==> src/rtl/uart_byte_rx.sv <==
// 8N1 UART receiver: 2-flop synchroniser, mid-bit sampling, and a held byte that stays until clear.
// Define UART_BYTE_RX_PARITY_EN to receive 8E1 frames with an even-parity check.
// The held-byte port is named rx_byte because byte is a reserved word.
module uart_byte_rx #(
  parameter int CLOCK_FREQUENCY = 12000000,
  parameter int BAUD_RATE       = 9600
) (
  input  logic       clk,
  input  logic       rst,
  input  logic       rx,
  input  logic       clear,
  output logic [7:0] rx_byte,
  output logic       byte_ready,
  output logic       busy,
  output logic       frame_error,
  output logic       overrun,
  output logic       parity_error
);

  localparam int DIV = CLOCK_FREQUENCY / BAUD_RATE;
  localparam int CW  = (DIV > 1) ? $clog2(DIV) : 1;
  localparam logic [CW-1:0] HALF_LAST = CW'(DIV / 2 - 1);
  localparam logic [CW-1:0] BIT_LAST  = CW'(DIV - 1);

  typedef enum logic [2:0] {
    IDLE   = 3'd0,
    START  = 3'd1,
    DATA   = 3'd2,
    PARITY = 3'd3,
    STOP   = 3'd4,
    BREAK  = 3'd5
  } state_t;

  state_t          state_reg;
  logic [1:0]      sync_reg;
  logic            rx_prev_reg;
  logic [CW-1:0]   baud_cnt_reg;
  logic [2:0]      bit_idx_reg;
  logic [7:0]      shift_reg;
  logic            rx_s;
  logic            start_edge;
  logic            bit_tick;

  assign rx_s       = sync_reg[1];
  assign start_edge = rx_prev_reg & ~rx_s;
  assign bit_tick   = (baud_cnt_reg == BIT_LAST);

`ifdef UART_BYTE_RX_PARITY_EN
  logic parity_bad_reg;
  logic parity_error_reg;
  assign parity_error = parity_error_reg;
`else
  assign parity_error = 1'b0;
`endif

  always_ff @(posedge clk or posedge rst) begin
    if (rst) begin
      sync_reg     <= 2'b11;
      rx_prev_reg  <= 1'b1;
      state_reg    <= IDLE;
      baud_cnt_reg <= '0;
      bit_idx_reg  <= '0;
      shift_reg    <= '0;
      rx_byte      <= '0;
      byte_ready   <= 1'b0;
      busy         <= 1'b0;
      frame_error  <= 1'b0;
      overrun      <= 1'b0;
`ifdef UART_BYTE_RX_PARITY_EN
      parity_bad_reg   <= 1'b0;
      parity_error_reg <= 1'b0;
`endif
    end else begin
      sync_reg    <= {sync_reg[0], rx};
      rx_prev_reg <= rx_s;
      frame_error <= 1'b0;
      overrun     <= 1'b0;
`ifdef UART_BYTE_RX_PARITY_EN
      parity_error_reg <= 1'b0;
`endif
      // A stop-bit accept later in this block overrides this clear.
      if (clear) begin
        byte_ready <= 1'b0;
      end

      case (state_reg)
        IDLE: begin
          baud_cnt_reg <= '0;
          if (start_edge) begin
            state_reg <= START;
            busy      <= 1'b1;
          end
        end

        START: begin
          if (baud_cnt_reg == HALF_LAST) begin
            baud_cnt_reg <= '0;
            if (rx_s) begin
              state_reg <= IDLE;
              busy      <= 1'b0;
            end else begin
              state_reg   <= DATA;
              bit_idx_reg <= '0;
            end
          end else begin
            baud_cnt_reg <= baud_cnt_reg + 1'b1;
          end
        end

        DATA: begin
          if (bit_tick) begin
            baud_cnt_reg <= '0;
            shift_reg    <= {rx_s, shift_reg[7:1]};
            bit_idx_reg  <= bit_idx_reg + 1'b1;
            if (bit_idx_reg == 3'd7) begin
`ifdef UART_BYTE_RX_PARITY_EN
              state_reg <= PARITY;
`else
              state_reg <= STOP;
`endif
            end
          end else begin
            baud_cnt_reg <= baud_cnt_reg + 1'b1;
          end
        end

`ifdef UART_BYTE_RX_PARITY_EN
        PARITY: begin
          if (bit_tick) begin
            baud_cnt_reg   <= '0;
            parity_bad_reg <= ^{shift_reg, rx_s};
            state_reg      <= STOP;
          end else begin
            baud_cnt_reg <= baud_cnt_reg + 1'b1;
          end
        end
`endif

        STOP: begin
          if (bit_tick) begin
            baud_cnt_reg <= '0;
            if (!rx_s) begin
              frame_error <= 1'b1;
              state_reg   <= BREAK;
            end else begin
              state_reg <= IDLE;
              busy      <= 1'b0;
`ifdef UART_BYTE_RX_PARITY_EN
              if (parity_bad_reg) begin
                parity_error_reg <= 1'b1;
              end else
`endif
              if (!byte_ready || clear) begin
                rx_byte    <= shift_reg;
                byte_ready <= 1'b1;
              end else begin
                overrun <= 1'b1;
              end
            end
          end else begin
            baud_cnt_reg <= baud_cnt_reg + 1'b1;
          end
        end

        // Hold here until the line returns high so a stuck-low line cannot retrigger.
        BREAK: begin
          baud_cnt_reg <= '0;
          if (rx_s) begin
            state_reg <= IDLE;
            busy      <= 1'b0;
          end
        end

        default: begin
          state_reg    <= IDLE;
          busy         <= 1'b0;
          baud_cnt_reg <= '0;
        end
      endcase
    end
  end

endmodule
==> config.mk <==
export PLATFORM = ihp-sg13g2
export DESIGN_NAME = uart_byte_rx
export DESIGN_NICKNAME = d
export VERILOG_FILES = /design/src/rtl/uart_byte_rx.sv
export SDC_FILE = /design/constraint.sdc
export NUM_CORES = 1
export LEC_CHECK = 0
export ABC_AREA = 0
export ABC_CLOCK_PERIOD_IN_PS = 1500
export BUFFER_PORTS_ARGS = -buffer_cell sg13g2_buf_2
export CAP_MARGIN = 20
export CELL_PAD_IN_SITES_DETAIL_PLACEMENT = 0
export CELL_PAD_IN_SITES_GLOBAL_PLACEMENT = 1
export CORE_MARGIN = 20
export CORE_UTILIZATION = 40
export CTS_CLUSTER_SIZE = 7
export DETAILED_ROUTE_END_ITERATION = 10
export MAX_ROUTING_LAYER = Metal4
export PLACE_DENSITY = 0.68
export SLEW_MARGIN = 30
export SYNTH_ARGS = -nofsm -noshare
export SYNTH_HDL_FRONTEND = slang
export SYNTH_SLANG_ARGS = --single-unit
==> constraint.sdc <==
create_clock -name clk -period 1.5 [get_ports clk]
set_input_delay 0.15 -clock clk [delete_from_list [all_inputs] [get_ports clk]]
set_output_delay 0.15 -clock clk [all_outputs]
set_load 0.05 [all_outputs]
==> results.json, run 1 <==
{
  "via_count": 1312,
  "utilization": 0.467,
  "r2r_end": "state_reg[0]",
  "cts_buffers": 9,
  "largest_reg_flops": 11,
  "grt_pass1_vias": 1396,
  "synth_top_area_share": 0.571,
  "tightest_slew_ps": 280,
  "comb_power_share": 0.199,
  "worstPathRequired_ps": 1600,
  "netlist_area_um2": 3430,
  "synthFlopType": "dfrbpq_1",
  "drive_above_1_share": 0.158,
  "worst_path_largest_cell_delay_ps": 250,
  "holdPathEnd": "sync_reg[0]",
  "clock_latency_ps": 230,
  "ios": 17,
  "worst-setup-path-type": "reg2reg",
  "whs_ps": 35.5,
  "floorplan.core_area_um2": 8010,
  "initial_core_util": 0.429,
  "finalHoldViolations": 0,
  "viasPerCell": 6.28,
  "yosys-top-cells-count": "40 x dfrbpq_1, 21 x nor2_1, 17 x mux2_1",
  "synth_area_leader_cell": "dfrbpq_1",
  "p_sw_mw": 0.593,
  "cts_tree": "done",
  "ant_nets": 0,
  "rows": 23,
  "timing.rr.start": "baud_cnt_reg[4]",
  "period_share": 0.891,
  "n_antenna_cell": 0,
  "clock_skew_ps": 9.77,
  "swShare": 0.230,
  "die_h_um": 133,
  "cp_cell_sequence": "nand2b_1, nor4_1, nand2_1, a221oi_1, nand2b_2, mux2_1",
  "p_leak_nw": 282,
  "power.density_nw_per_um2": 689,
  "nNetsFinal": 215,
  "wl_per_cell_um": 25.0,
  "rsz0062_at_grt": "no",
  "grt_max_degree": 9,
  "clock_sinks": 40,
  "max-slew-margin-rel": 0.888,
  "postPlaceCellArea_um2": 3610,
  "portBuffers": 15,
  "drc": 0,
  "yosysSeqAreaShare": 0.571,
  "die_x_um": 133,
  "slowest_stage": "dfrbpq_1",
  "yosysWarnings": 1,
  "ff2ff_setup_slack_ps": 160,
  "synth_cells": 177,
  "cts_resized": 0,
  "reg2reg_depth": 6,
  "drv_fanout": 0,
  "status": "complete, no violations",
  "drt_iter0_drc": 53,
  "syn_nets": 181,
  "end_kind": "register",
  "grt_pass1_wl_mm": 8.40,
  "finalSetupViolCount": 0,
  "synth.most_common_cell": "dfrbpq_1",
  "fin_tns_setup_ps": 0,
  "final_cell_area_um2": 3740,
  "area_growth_pct": 8.87,
  "place_hpwl_mm": 4.01,
  "nWellTaps": 0,
  "cts-root-buf": "buf_4",
  "hold_path_class": "in2reg",
  "syn_avg_cell_area_um2": 19.4,
  "min_from": "rx",
  "synth_cell_types": 27,
  "grt-ovfl-total": 0,
  "slew_viol_final": 0,
  "seqPwrFrac": 0.626,
  "cp.arrival_ps": 1440,
  "antenna_found_initial": 0,
  "max-cap-violations": 0,
  "grtUsageTotal": 0.0608,
  "nFillCells": 476,
  "period_needed_ps": 1340,
  "clkPwrFrac": 0.174,
  "p_int_mw": 1.98,
  "synthTopCellsByArea": "dfrbpq_1 57%, mux2_1 9.0%, nor2_1 4.4%, nand2_1 2.7%, xnor2_1 2.5%",
  "worstSetupStartpointType": "register",
  "ys_seq_elements": 40,
  "postCtsSetupRepairBufs": 0,
  "timing.fmax_mhz": 748,
  "clk_pin_slew_ps": 40,
  "worstHoldPathCells": 2,
  "total_power_mw": 2.58,
  "ctsHtreeMaxLevel": 3,
  "drt_first_pass_iters": 4,
  "ir_drop_mv": 3.64,
  "die_area_um2": 17600,
  "gp_congestion": 0.558,
  "cp_max_fo": 7,
  "routed_wirelength_mm": 5.23,
  "holdBufCountCts": 0,
  "clockBufferDepth": 2
}
cell families (layout without fill, tap and decap cells):
family,count (synthesis),in the layout,share of synthesized area
buffers and inverters,12,44,0.0306
other,1,1,0.00211
AOI/OAI and AO/OA,22,22,0.0665
DFF,40,40,0.571
muxes,17,17,0.0898
and+or+nand+nor,74,74,0.194
xor gates and xnor gates,11,11,0.0465
area by class of cell:
class                      count  area (um^2)  area share
sequential                    40         1960       0.524
multi-input combinational    124         1360       0.364
timing repair buffer          29          247      0.0660
clock buffer                   9          131      0.0349
inverter                       6         32.7     0.00873
tie                            1         7.26     0.00194
critical path: cells and delay by family, from the launching register on:
family,cells,cell delay (ps)
simple gates,4,570
flops,1,250
mux,1,150
compound gates,1,230
metal layers:
metal,vias to the layer above,wire length (um),share of wire,global-route usage
Metal1,698,-,-,-
Metal5,-,0,0,-
Metal3,16,2270,0.43,0.0661
Metal2,598,2910,0.56,0.115
Metal4,0,46,0.0088,0
metrics by stage:
| step | cells | worst slack [ps] |
|---|---|---|
| after global placement | 200 | 172 |
| after CTS | 209 | 147 |
| after detailed placement | 200 | 163 |
| after floorplan | 177 | 374 |
| after global routing | 209 | 33.9 |
| final | 209 | 163 |
power by group through the flow:
stage / registers, mW / clock network [mW] / logic, mW
floorplan: 1.62 / 0 / 0.406
global placement: 1.63 / 0 / 0.509
detailed placement: 1.63 / 0 / 0.511
CTS: 1.61 / 0.466 / 0.514
global route: 1.62 / 0.503 / 0.567
finish: 1.61 / 0.449 / 0.514
worst max path at each step:
| stage | startpoint | end | slack (ps) |
|---|---|---|---|
| finish | baud_cnt_reg[4] | state_reg[0] | 160 |
| global route | baud_cnt_reg[8] | rx_byte[2] | 30 |
| CTS | baud_cnt_reg[4] | state_reg[0] | 150 |
| detailed placement | baud_cnt_reg[4] | state_reg[0] | 160 |
| global placement | baud_cnt_reg[4] | state_reg[1] | 170 |
| floorplan | baud_cnt_reg[8] | rx_byte[0] | 370 |
placed cells by master (no fill, tap or decap):
cell type  count
dfrbpq_1      40
nor2_1        21
mux2_1        17
buf_2         16
nand2_1       13
buf_1         12
buf_4         10
nor3_1         9
o21ai_1        8
inv_1          6
nand2b_1       6
a21oi_1        6
xnor2_1        6
xor2_1         5
nand2b_2       4
and2_1         4
nand4_1        4
a21o_1         4
nor2b_1        3
nand3_1        3
and3_1         2
nor4_1         2
a22oi_1        2
a221oi_1       2
nor4_2         1
and2_2         1
nand2_2        1
tielo          1
Power figures use the tool's default switching activity.
==> inputs of run 2 (changes only) <==
CELL_PAD_IN_SITES_DETAIL_PLACEMENT = not set   (was 0)
CELL_PAD_IN_SITES_GLOBAL_PLACEMENT = not set   (was 1)
PLACE_DENSITY = 0.58   (was 0.68)
==> results.json, run 2 (synthesis gave the netlist of run 1 again) <==
{
  "tightest_slew_ps": 268,
  "max-slew-margin-rel": 0.893,
  "cp_cell_sequence": "nand2b_2, nor4_2, and2_2, nand4_1, buf_1, mux2_1",
  "die_x_um": 133,
  "clock_sinks": 40,
  "grt_pass1_vias": 1372,
  "timing.fmax_mhz": 738,
  "ant_nets": 0,
  "layout_commonest_cell": "dfrbpq_1",
  "total_power_mw": 2.56,
  "die_area_um2": 17600,
  "end_kind": "register",
  "via_count": 1302,
  "die_h_um": 133,
  "holdBufCountCts": 0,
  "cts_resized": 0,
  "rsz0062_at_grt": "no",
  "drc": 0,
  "worstPathRequired_ps": 1610,
  "metal3WireLength_mm": 2.09,
  "cp_num_buf_inv": 1,
  "viasPerCell": 6.26,
  "wl_metal2_mm": 2.78,
  "worst-setup-path-type": "reg2reg",
  "wl_metal4_um": 82,
  "floorplan.core_area_um2": 8010,
  "finalSetupViolCount": 0,
  "max-cap-violations": 0,
  "drv_fanout": 0,
  "multi_input_area_um2": 1360,
  "nFillCells": 468,
  "n_antenna_cell": 0,
  "cts_tree": "done",
  "seqCellArea_um2": 1960,
  "p_leak_nw": 285,
  "grt-ovfl-total": 0,
  "ir_drop_mv": 6.98,
  "nNetsFinal": 214,
  "drive_above_1_share": 0.163,
  "clock_latency_ps": 220,
  "portBuffers": 15,
  "ios": 17,
  "initial_core_util": 0.429,
  "nWellTaps": 0,
  "period_share": 0.904,
  "cts-root-buf": "buf_4",
  "slew_viol_final": 0,
  "status": "complete, no violations",
  "rows": 23,
  "clockBufferDepth": 2,
  "cp_max_fo": 8,
  "grtUsageTotal": 0.0575,
  "postCtsSetupRepairBufs": 0,
  "largest_reg_flops": 11,
  "ctsHtreeMaxLevel": 3,
  "gp_congestion": 0.584,
  "period_needed_ps": 1360,
  "layout_common_cells": "40 x dfrbpq_1, 21 x nor2_1, 18 x buf_2",
  "cp.arrival_ps": 1460,
  "grt_pass1_wl_mm": 8.01,
  "fin_tns_setup_ps": 0,
  "whs_ps": 30.5,
  "clk_pin_slew_ps": 40,
  "area_growth_pct": 8.56,
  "cts_buffers": 9,
  "drt_iter0_drc": 67,
  "wl_per_cell_um": 23.8,
  "crit_family": "simple AND/OR/NAND/NOR gates",
  "power.density_nw_per_um2": 686,
  "antenna_found_initial": 0,
  "place_hpwl_mm": 3.81,
  "finalHoldViolations": 0,
  "worstSetupStartpointType": "register",
  "grt_max_degree": 9,
  "worst_path_largest_cell_delay_ps": 220,
  "drt_first_pass_iters": 4,
  "routed_wirelength_mm": 4.95,
  "clock_skew_ps": 3.34,
  "slowest_stage": "nor4_2",
  "hold_path_class": "in2reg"
}
run 2: cell types whose count changed in the layout (fill, tap and decap cells not counted), sizes merged:
cell,delta
buf,-1
run 2: final cells by class:
class,count,area share
Clock buffer,9,0.0350
Inverter,6,0.00876
Multi-Input combinational cell,124,0.365
Sequential cell,40,0.526
Tie cell,1,0.00195
Timing Repair Buffer,28,0.0633
run 2: worst paths after layout:
check	startpoint	end	slack, ps	depth (start not counted)
worst min-delay path	rx	sync_reg[0]	30	2
min in group asynchronous	rst	bit_idx_reg[1]	230	2
worst max-delay path	baud_cnt_reg[8]	rx_byte[6]	140	6
worst max register to register	baud_cnt_reg[8]	rx_byte[6]	140	6
worst min register to register	sync_reg[0]	sync_reg[1]	200	0
max in group asynchronous	rst	state_reg[2]	900	4
run 2: report_power, final:
part,total [mW],internal (mW),switching [mW]
combinational,0.508,0.209,0.300
sequential,1.61,1.55,0.0583
clock,0.441,0.219,0.221
total,2.56,1.98,0.579
run 2: metrics by stage:
step,cell area (um^2),utilization,setup slack (ps),instances
finish,3730,0.465,144,208
global route,3730,0.465,37.3,208
CTS,3730,0.465,139,208
detailed placement,3600,0.449,149,199
global placement,3600,0.449,192,199
floorplan,3430,-,374,177
run 2: worst reg2reg max path, stage delays in order, from the launching register on:
cell and delay, ps:
dfrbpq_1 210, nand2b_2 130, nor4_2 220, and2_2 200
nand4_1 110, buf_1 200, mux2_1 180
run 2: layer usage:
| layer | up-vias | share of wire | GRT usage |
|---|---|---|---|
| Metal4 | 0 | 0.017 | 0.000536 |
| Metal5 | - | 0 | - |
| Metal2 | 588 | 0.56 | 0.106 |
| Metal1 | 696 | - | - |
| Metal3 | 18 | 0.42 | 0.0637 |
==> inputs of run 3 (changes only) <==
==> constraint.sdc (replaced) <==
create_clock -name clk -period 1.5 [get_ports clk]
set_input_delay 0.225 -clock clk [delete_from_list [all_inputs] [get_ports clk]]
set_output_delay 0.225 -clock clk [all_outputs]
set_load 0.05 [all_outputs]
==> results.json, run 3 (synthesis gave the netlist of run 1 again) <==
{
  "power.density_nw_per_um2": 687,
  "rows": 23,
  "cp_num_buf_inv": 1,
  "max-slew-margin-rel": 0.895,
  "layout_common_cells": "40 x dfrbpq_1, 21 x nor2_1, 18 x buf_2",
  "period_share": 0.907,
  "ios": 17,
  "ir_drop_mv": 6.83,
  "hold_path_class": "in2reg",
  "fin_tns_setup_ps": 0,
  "min_from": "rx",
  "viasPerCell": 6.36,
  "r2r_end": "rx_byte[1]",
  "max-cap-violations": 0,
  "die_x_um": 133,
  "status": "complete, no violations",
  "portBuffers": 15,
  "post-place-ws_ps": 143,
  "worst_path_largest_cell_delay_ps": 230,
  "timing.fmax_mhz": 735,
  "grt_pass1_wl_mm": 8.06,
  "nNetsFinal": 214,
  "antenna_found_initial": 0,
  "ant_nets": 0,
  "holdBufCountCts": 0,
  "die_area_um2": 17600,
  "p_leak_nw": 286,
  "via_count": 1323,
  "cts_buffers": 9,
  "period_needed_ps": 1360,
  "wl_per_cell_um": 24.1,
  "crit_family": "simple AND/OR/NAND/NOR gates",
  "postCtsSetupRepairBufs": 0,
  "worstSetupStartpointType": "register",
  "end_kind": "register",
  "nWellTaps": 0,
  "setup_slack_ps": 139,
  "drt_iter0_drc": 79,
  "rsz0062_at_grt": "no",
  "cts_tree": "done",
  "clk_pin_slew_ps": 40,
  "cts-root-buf": "buf_4",
  "initial_core_util": 0.429,
  "grt_max_degree": 9,
  "routed_wirelength_mm": 5.01,
  "finalHoldViolations": 0,
  "worst-setup-path-type": "reg2reg",
  "cp.arrival_ps": 1470,
  "nFillCells": 459,
  "cts_resized": 0,
  "clock_latency_ps": 230,
  "n_antenna_cell": 0,
  "layout_commonest_cell": "dfrbpq_1",
  "clockBufferDepth": 2,
  "reg2reg_depth": 6,
  "grt_pass1_vias": 1361,
  "holdPathEnd": "sync_reg[0]",
  "clock_sinks": 40,
  "floorplan.core_area_um2": 8010,
  "drt_first_pass_iters": 4,
  "grtUsageTotal": 0.0582,
  "worstPathRequired_ps": 1610,
  "tightest_slew_ps": 262,
  "largest_reg_flops": 11,
  "drive_above_1_share": 0.163,
  "drv_fanout": 0,
  "cp_max_fo": 8,
  "cp_cell_sequence": "nand2b_2, nor4_2, and2_2, nand4_1, buf_1, mux2_1",
  "ff2ff_setup_slack_ps": 140,
  "finalSetupViolCount": 0,
  "clock_skew_ps": 3.56,
  "drc": 0,
  "slew_viol_final": 0,
  "slowest_stage": "nor4_2",
  "place_hpwl_mm": 3.82,
  "ctsHtreeMaxLevel": 3,
  "grt-ovfl-total": 0,
  "timing.rr.start": "baud_cnt_reg[8]",
  "worstHoldPathCells": 2,
  "die_h_um": 133,
  "gp_congestion": 0.584,
  "area_growth_pct": 8.56
}
-- run 3: layer usage --
| layer | routed length (um) | share of wire | vias up | GRT usage |
|---|---|---|---|---|
| Metal1 | - | - | 703 | - |
| Metal2 | 2760 | 0.55 | 605 | 0.109 |
| Metal3 | 2200 | 0.44 | 15 | 0.0637 |
| Metal4 | 57 | 0.011 | 0 | 0.000268 |
| Metal5 | 0 | 0 | - | - |
-- run 3: worst max-delay path by stage --
stage          depth (start not counted)              end             from  slack (ps)
2_1_floorplan                          1  baud_cnt_reg[0]              rst         370
3_3_place_gp                           6     state_reg[1]  baud_cnt_reg[4]         190
3_5_place_dp                           6       rx_byte[4]  baud_cnt_reg[8]         140
4_1_cts                                6       rx_byte[1]  baud_cnt_reg[8]         130
5_1_grt                                6       rx_byte[7]  baud_cnt_reg[8]          70
6_report                               6       rx_byte[1]  baud_cnt_reg[8]         140
-- run 3: layout make-up --
| class | count | area, um^2 | area share |
|---|---|---|---|
| clock buffer | 9 | 131 | 0.0350 |
| inverter | 6 | 32.7 | 0.00876 |
| multi-input combinational | 124 | 1360 | 0.365 |
| sequential | 40 | 1960 | 0.526 |
| tie | 1 | 7.26 | 0.00195 |
| timing repair buffer | 28 | 236 | 0.0633 |
-- run 3: worst register-to-register path, stage by stage, from the launching register on --
cell and delay [ps]:
dfrbpq_1 210, nand2b_2 130, nor4_2 230, and2_2 200, nand4_1 110, buf_1 200, mux2_1 180
-- run 3: through the flow --
stage / hold WS, ps / cells / total power [mW] / cell area, um^2 / util
2_1_floorplan: 184 / 177 / 2.02 / 3430 / -
3_3_place_gp: 186 / 199 / 2.13 / 3600 / 0.449
3_5_place_dp: 189 / 199 / 2.13 / 3600 / 0.449
4_1_cts: 91.1 / 208 / 2.58 / 3730 / 0.465
5_1_grt: 81.0 / 208 / 2.67 / 3730 / 0.465
6_report: 99.3 / 208 / 2.56 / 3730 / 0.465
-- run 3: power by group --
| part | total, mW | internal (mW) | switching, mW |
|---|---|---|---|
| Combinational | 0.510 | 0.209 | 0.301 |
| Clock | 0.446 | 0.220 | 0.226 |
| Sequential | 1.61 | 1.55 | 0.0588 |
